[src/rtl/dwt_frame_buffer_if.sv]
// Bus between the DWT frame buffer and its neighbours.
//   Upstream side  : result (pair strobe), s/d (coefficient pair), busy (hold-off).
//   Downstream side: out_data/out_valid/out_ready/out_last stream, overflow flag.
// The master modport is the environment (DWT row engine + next stage);
// the slave modport is the frame buffer itself.
interface dwt_frame_buffer_if #(
  parameter int unsigned W = 8
);
  logic         result;
  logic [W-1:0] s;
  logic [W-1:0] d;
  logic         busy;
  logic [W-1:0] out_data;
  logic         out_valid;
  logic         out_ready;
  logic         out_last;
  logic         overflow;

  modport master (
    output result, s, d, out_ready,
    input  busy, out_data, out_valid, out_last, overflow
  );

  modport slave (
    input  result, s, d, out_ready,
    output busy, out_data, out_valid, out_last, overflow
  );
endinterface

[src/rtl/dwt_frame_buffer.sv]
// DWT frame buffer.
// Captures LENGTH*LENGTH/2 (s,d) pairs from the DWT row engine into a
// LENGTH x LENGTH frame (approximations in the left half of each row,
// details in the right half), then streams the frame in raster order.
// Ports:
//   clk   - rising-edge clock
//   reset - asynchronous, active-high reset
//   bus   - slave side of dwt_frame_buffer_if (pair input, busy,
//           valid/ready output stream, sticky overflow)
module dwt_frame_buffer #(
  parameter int unsigned LENGTH = 16,
  parameter int unsigned W      = 8
) (
  input  logic                 clk,
  input  logic                 reset,
  dwt_frame_buffer_if.slave    bus
);
  localparam int unsigned HALF = LENGTH / 2;
  localparam int unsigned CW   = $clog2(HALF);
  localparam int unsigned RW   = $clog2(LENGTH);
  localparam int unsigned AW   = 2 * RW;
  localparam int unsigned BW   = RW + CW;

  localparam logic [CW-1:0] COL_MAX  = '1;
  localparam logic [RW-1:0] ROW_MAX  = '1;
  localparam logic [AW-1:0] ADDR_MAX = '1;

  typedef enum logic {
    FILL  = 1'b0,
    DRAIN = 1'b1
  } state_t;

  state_t        state_q, state_d;
  logic [CW-1:0] wr_col_q, wr_col_d;
  logic [RW-1:0] wr_row_q, wr_row_d;
  logic [AW-1:0] rd_addr_q, rd_addr_d;
  logic [W-1:0]  out_data_q, out_data_d;
  logic          out_valid_q, out_valid_d;
  logic          out_last_q, out_last_d;
  logic          overflow_q, overflow_d;
  logic          wr_en;

  // Frame split into an approximation bank and a detail bank so each
  // strobe is a single write per bank. Bank address is {row, col}.
  logic [W-1:0]  mem_s [LENGTH*HALF];
  logic [W-1:0]  mem_d [LENGTH*HALF];

  logic [BW-1:0] wr_addr;
  logic [AW-1:0] rd_next;
  logic [W-1:0]  cur_word;
  logic [W-1:0]  nxt_word;

  assign wr_addr = {wr_row_q, wr_col_q};
  assign rd_next = rd_addr_q + AW'(1);

  // Raster address = {row, half, col}; half selects the bank.
  assign cur_word = rd_addr_q[CW] ? mem_d[{rd_addr_q[AW-1:CW+1], rd_addr_q[CW-1:0]}]
                                  : mem_s[{rd_addr_q[AW-1:CW+1], rd_addr_q[CW-1:0]}];
  assign nxt_word = rd_next[CW]   ? mem_d[{rd_next[AW-1:CW+1], rd_next[CW-1:0]}]
                                  : mem_s[{rd_next[AW-1:CW+1], rd_next[CW-1:0]}];

  always_ff @(posedge clk) begin
    if (wr_en) begin
      mem_s[wr_addr] <= bus.s;
      mem_d[wr_addr] <= bus.d;
    end
  end

  always_comb begin
    state_d     = state_q;
    wr_col_d    = wr_col_q;
    wr_row_d    = wr_row_q;
    rd_addr_d   = rd_addr_q;
    out_data_d  = out_data_q;
    out_valid_d = out_valid_q;
    out_last_d  = out_last_q;
    overflow_d  = overflow_q;
    wr_en       = 1'b0;

    unique case (state_q)
      FILL: begin
        if (bus.result) begin
          wr_en = 1'b1;
          if (wr_col_q == COL_MAX) begin
            wr_col_d = '0;
            if (wr_row_q == ROW_MAX) begin
              wr_row_d = '0;
              state_d  = DRAIN;
            end else begin
              wr_row_d = wr_row_q + RW'(1);
            end
          end else begin
            wr_col_d = wr_col_q + CW'(1);
          end
        end
      end
      DRAIN: begin
        if (bus.result) begin
          overflow_d = 1'b1;
        end
        // First cycle in DRAIN loads element 0; afterwards each transfer
        // preloads the following element so there is no bubble.
        if (!out_valid_q) begin
          out_data_d  = cur_word;
          out_valid_d = 1'b1;
          out_last_d  = (rd_addr_q == ADDR_MAX);
        end else if (bus.out_ready) begin
          if (rd_addr_q == ADDR_MAX) begin
            out_valid_d = 1'b0;
            out_last_d  = 1'b0;
            rd_addr_d   = '0;
            state_d     = FILL;
          end else begin
            rd_addr_d   = rd_next;
            out_data_d  = nxt_word;
            out_last_d  = (rd_next == ADDR_MAX);
          end
        end
      end
      default: state_d = FILL;
    endcase
  end

  always_ff @(posedge clk or posedge reset) begin
    if (reset) begin
      state_q     <= FILL;
      wr_col_q    <= '0;
      wr_row_q    <= '0;
      rd_addr_q   <= '0;
      out_data_q  <= '0;
      out_valid_q <= 1'b0;
      out_last_q  <= 1'b0;
      overflow_q  <= 1'b0;
    end else begin
      state_q     <= state_d;
      wr_col_q    <= wr_col_d;
      wr_row_q    <= wr_row_d;
      rd_addr_q   <= rd_addr_d;
      out_data_q  <= out_data_d;
      out_valid_q <= out_valid_d;
      out_last_q  <= out_last_d;
      overflow_q  <= overflow_d;
    end
  end

  assign bus.busy      = (state_q == DRAIN);
  assign bus.out_data  = out_data_q;
  assign bus.out_valid = out_valid_q;
  assign bus.out_last  = out_last_q;
  assign bus.overflow  = overflow_q;
endmodule
[src/flat_wrapper.sv]
// flat-port wrapper written by rule: the top's interface ports become plain ports
module dwt_frame_buffer_flat 
#(
  parameter int unsigned LENGTH = 16,
  parameter int unsigned W      = 8
)
  (clk, reset, bus_result, bus_s, bus_d, bus_out_ready, bus_busy, bus_out_data, bus_out_valid, bus_out_last, bus_overflow);
  dwt_frame_buffer_if #(.W(W)) bus_i ();
  input  logic clk;
  input  logic reset;
  input wire logic [$bits(bus_i.result)-1:0] bus_result;
  input wire logic [$bits(bus_i.s)-1:0] bus_s;
  input wire logic [$bits(bus_i.d)-1:0] bus_d;
  input wire logic [$bits(bus_i.out_ready)-1:0] bus_out_ready;
  output wire logic [$bits(bus_i.busy)-1:0] bus_busy;
  output wire logic [$bits(bus_i.out_data)-1:0] bus_out_data;
  output wire logic [$bits(bus_i.out_valid)-1:0] bus_out_valid;
  output wire logic [$bits(bus_i.out_last)-1:0] bus_out_last;
  output wire logic [$bits(bus_i.overflow)-1:0] bus_overflow;
  assign bus_i.result = bus_result;
  assign bus_i.s = bus_s;
  assign bus_i.d = bus_d;
  assign bus_i.out_ready = bus_out_ready;
  assign bus_busy = bus_i.busy;
  assign bus_out_data = bus_i.out_data;
  assign bus_out_valid = bus_i.out_valid;
  assign bus_out_last = bus_i.out_last;
  assign bus_overflow = bus_i.overflow;
  dwt_frame_buffer #(.LENGTH(LENGTH), .W(W)) u_core (.clk(clk), .reset(reset), .bus(bus_i));
endmodule
[config.mk]
export PLATFORM = ihp-sg13g2
export DESIGN_NAME = dwt_frame_buffer_flat
export DESIGN_NICKNAME = d
export VERILOG_FILES = /design/src/rtl/dwt_frame_buffer_if.sv /design/src/rtl/dwt_frame_buffer.sv /design/src/flat_wrapper.sv
export SDC_FILE = /design/constraint.sdc
export NUM_CORES = 2
export LEC_CHECK = 0
export ABC_AREA = 1
export BUFFER_PORTS_ARGS = -buffer_cell sg13g2_buf_2
export CAP_MARGIN = 10
export CORE_MARGIN = 25
export CORE_UTILIZATION = 49
export DETAILED_ROUTE_END_ITERATION = 16
export PLACE_DENSITY_LB_ADDON = 0.12
export SYNTH_ARGS = -nofsm -noshare
export SYNTH_HDL_FRONTEND = slang
export SYNTH_SLANG_ARGS = --single-unit
[constraint.sdc]
create_clock -name clk -period 2.2 [get_ports clk]
set_clock_uncertainty 0.05 [all_clocks]
set_input_delay 0.22 -clock clk [delete_from_list [all_inputs] [get_ports clk]]
set_output_delay 0.22 -clock clk [all_outputs]
set_load 0.02 [all_outputs]
==> flow_summary.toml <==
[global_route]
antenna_found_initial = 7
grt_start_max_net_pins = 17
grt_pass1_vias = 111800
globalRouteOverflowTotal = 0
grt_pass1_wl_um = 938000
track_usage = 0.1676

[hold_path]
hold_class = "input pin to register"

[synth]
ys_warn_count = 1
ys_seq_elements = 2075
synth_cells = 14020
yosysTopAreaCell = "dfrbpq_1"
synth_top_area_frac = 0.4875
synth_cell_types = 33
ys_seq_area_frac = 0.4875
synth_area_mm2 = 0.2086
netlist_top_cells_area = "dfrbpq_1 (49%), nand2_1 (14%), o21ai_1 (10%), a22oi_1 (5.4%), nand3_1 (5.3%)"
syn_area_per_cell_um2 = 14.88

[clocking]
cts_buffer_depth = 4
htreeDepth = 6
cts_tree = "built"
cts_buffers = 341
cts_sinks = 2075
clock_latency_ns = 0.47
cts_root_buf = "buf_16"
clkTransAtPathRegs_ns = 0.03

[sta]
worst_slew_pin_slew_ns = 0.8873
setup_violations = 15
hold_violations = 0
rsz0062_at_grt = "true"
maxSlewViolCount = 0
drv_fanout = 5
fmax_mhz = 383.0
finalWorstSetupSlack_ns = -0.4107
timing.final.crit_period_ns = 2.611
period_share = 1.187
hold_ws_ns = 0.2235
max_slew_margin = 0.6461

[finish]
nNetsFinal = 18050
area_growth_pct = 23.70
drive_gt1_frac = 0.1106

[setup_path]
cp-start-kind = "register"
cp_max_fo = 8
required_ns = 2.51
path_class = "register to register"
worstPathArrival_ns = 2.92
cp-end-kind = "register"

[routing]
wl_per_cell_um = 37.15
num_vias = 119800
totalWireLength_um = 670500
drt_pass1_iterations = 5
ant_nets = 0
drtIter0Drc = 11600
post_drt_via_cell_ratio = 6.636
drc = 0

[power]
p_int_uw = 112500
pwr-share-seq = 0.399
power_density_mw_per_mm2 = 654.1
p_leak_uw = 11.96
irDropWorstVdd_uv = 35270
swShare = 0.3334
combPwrFrac = 0.388
power_switching_uw = 56270
pwr-share-clk = 0.212

[job]
maxCapViolations = 0

[placement]
gp_congestion = 0.6523
dp_slack_ns = -0.4312
io_buffers = 31
hpwlAfterDp_um = 529200

[floorplanning]
coreArea_mm2 = 0.4238
die_area_mm2 = 0.4934
chipWidth_um = 702.4
rows = 172
nWellTaps = 0
start_util = 0.4921
io_pins = 32
die_h_um = 702.4

[status]
status = "finished, violations left"
violations = "fanout limit, setup timing"
==> Yosys cell counts <==
cell and number:
a21oi_1 464, buf_16 8, buf_2 485, a221oi_1 2, and3_1 7, nor3_1 123
xnor2_1 8, nand3_1 1214, nor2_1 379, nor2_2 5, inv_8 1, dfrbpq_1 2075
nand2_2 6, nor4_1 2, a21o_1 4, and2_1 4, o21ai_1 2326, nand3b_1 2
inv_4 4, nand2b_1 42, a21oi_2 3, and4_1 1, inv_1 267, nand2_1 4102
buf_8 267, a22oi_1 1041, tiehi 1, buf_4 348, nor3_2 3, nor2b_1 323
buf_1 382, inv_2 3, nand4_1 118
==> power groups by stage <==
stage                     combinational (uW)  sequential (uW)  clock, uW
after floorplan                        31900            65600          0
after global placement                 60300            67400          0
after detailed placement               61000            67600          0
after CTS                              62500            67300      35600
after global routing                   68800            68000      37000
final                                  65500            67400      35800
==> kinds of logic after synthesis <==
family          share of synthesized area
simple gates                       0.2379
compound gates                     0.1761
flops                              0.4875
buf+inv                           0.09793
xor+xnor                        0.0005569
other cells                    0.00003480
==> final cells by class <==
type	instances	area [um2]
Antenna cell	9	48.99
Timing Repair Buffer	3106	36960
Inverter	275	1584
Multi-Input combinational cell	10180	86820
Fill cell	22460	165800
Tie cell	2048	14860
Sequential cell	2075	101700
Clock buffer	354	16060
==> state kept, by name (all words and copies together) (netlist names) <==
name	cells
u_core.bus.overflow	1
u_core.wr_col_q	3
u_core.bus.busy	1
u_core.mem_s	1024
u_core.bus.out_last	1
u_core.rd_addr_q	8
u_core.bus.out_data	8
u_core.mem_d	1024
u_core.bus.out_valid	1
u_core.wr_row_q	4
==> layer usage <==
metal   vias up  wire [um]  track usage
Metal2    56250     294100       0.3792
Metal5        -       7563     0.004362
Metal3     7791     297300       0.2728
Metal1    55340          -            -
Metal4      382      71480      0.02507
==> critical path, cell delays in order, from the launching register on <==
cell	delay, ns
dfrbpq_2	0.23
buf_8	0.10
nand2_2	0.05
buf_8	0.10
inv_16	0.04
buf_8	0.10
buf_16	0.08
buf_1	0.14
buf_2	0.15
nand2_1	0.04
nand2_1	0.09
nor2_1	0.08
nor2_1	0.04
nor2_1	0.07
nand2_1	0.09
nor2_1	0.08
nor2_1	0.04
nand2_1	0.04
nand3_1	0.39
nand2_1	0.10
a21oi_1	0.10
nand2_1	0.07
nand2_1	0.08
nor2_2	0.07
nor2b_1	0.04
==> cells in the final DEF, fill, tap and decap left out, types with 8 or more instances in the layout <==
cell type      count
dfrbpq_1        2072
a21oi_2           12
a22oi_1         1041
tiehi           2048
buf_4            464
o21ai_1         2326
buf_1           1568
nor3_1           119
nand2b_1          40
a21oi_1          455
xnor2_1            8
antennanp          9
nand4_1          118
buf_16           453
buf_8            375
nand2_2           55
nor2_1           364
nor2_2            20
nor2b_1          319
nand2_1         4053
dlygate4sd3_1      9
nand3_1         1214
buf_2            591
inv_1            266
==> final timing paths <==
kind	start	to	slack, ns	cells past startpoint
setup / recovery	u_core.rd_addr_q[1]	u_core.bus.out_data[1]	-0.41	24
hold / removal	bus_s[7]	u_core.mem_s[3][7]	0.22	5
setup reg to reg	u_core.rd_addr_q[1]	u_core.bus.out_data[1]	-0.41	24
hold reg to reg	u_core.mem_s[115][4]	u_core.mem_s[115][4]	0.24	2
max in group asynchronous	reset	u_core.bus.out_data[0]	1.01	5
min in group asynchronous	reset	u_core.bus.out_valid	0.53	3
==> metrics by stage <==
stage	power, uW	TNS [ns]	util	instance area [um2]	instances
floorplan	97560	0	-	223400	16070
finish	168800	-2.157	0.6088	258000	18050
global placement	127700	-4.005	0.5638	238900	17620
CTS	165300	-1.055	0.6053	256500	18010
global route	173800	-2.307	0.6086	257900	18040
detailed placement	128600	-3.671	0.5639	239000	17630
==> repair_timing <==
action | in CTS | in global routing
setup buffers | 29 | 33
hold buffers | 9 | 0
pin swaps | 69 | 91
setup endpoints to repair | 8 | 8
endpoints found under the hold margin | 25 | 0
resized for setup | 165 | 151
Note: power is estimated with default switching activity, not from simulation.
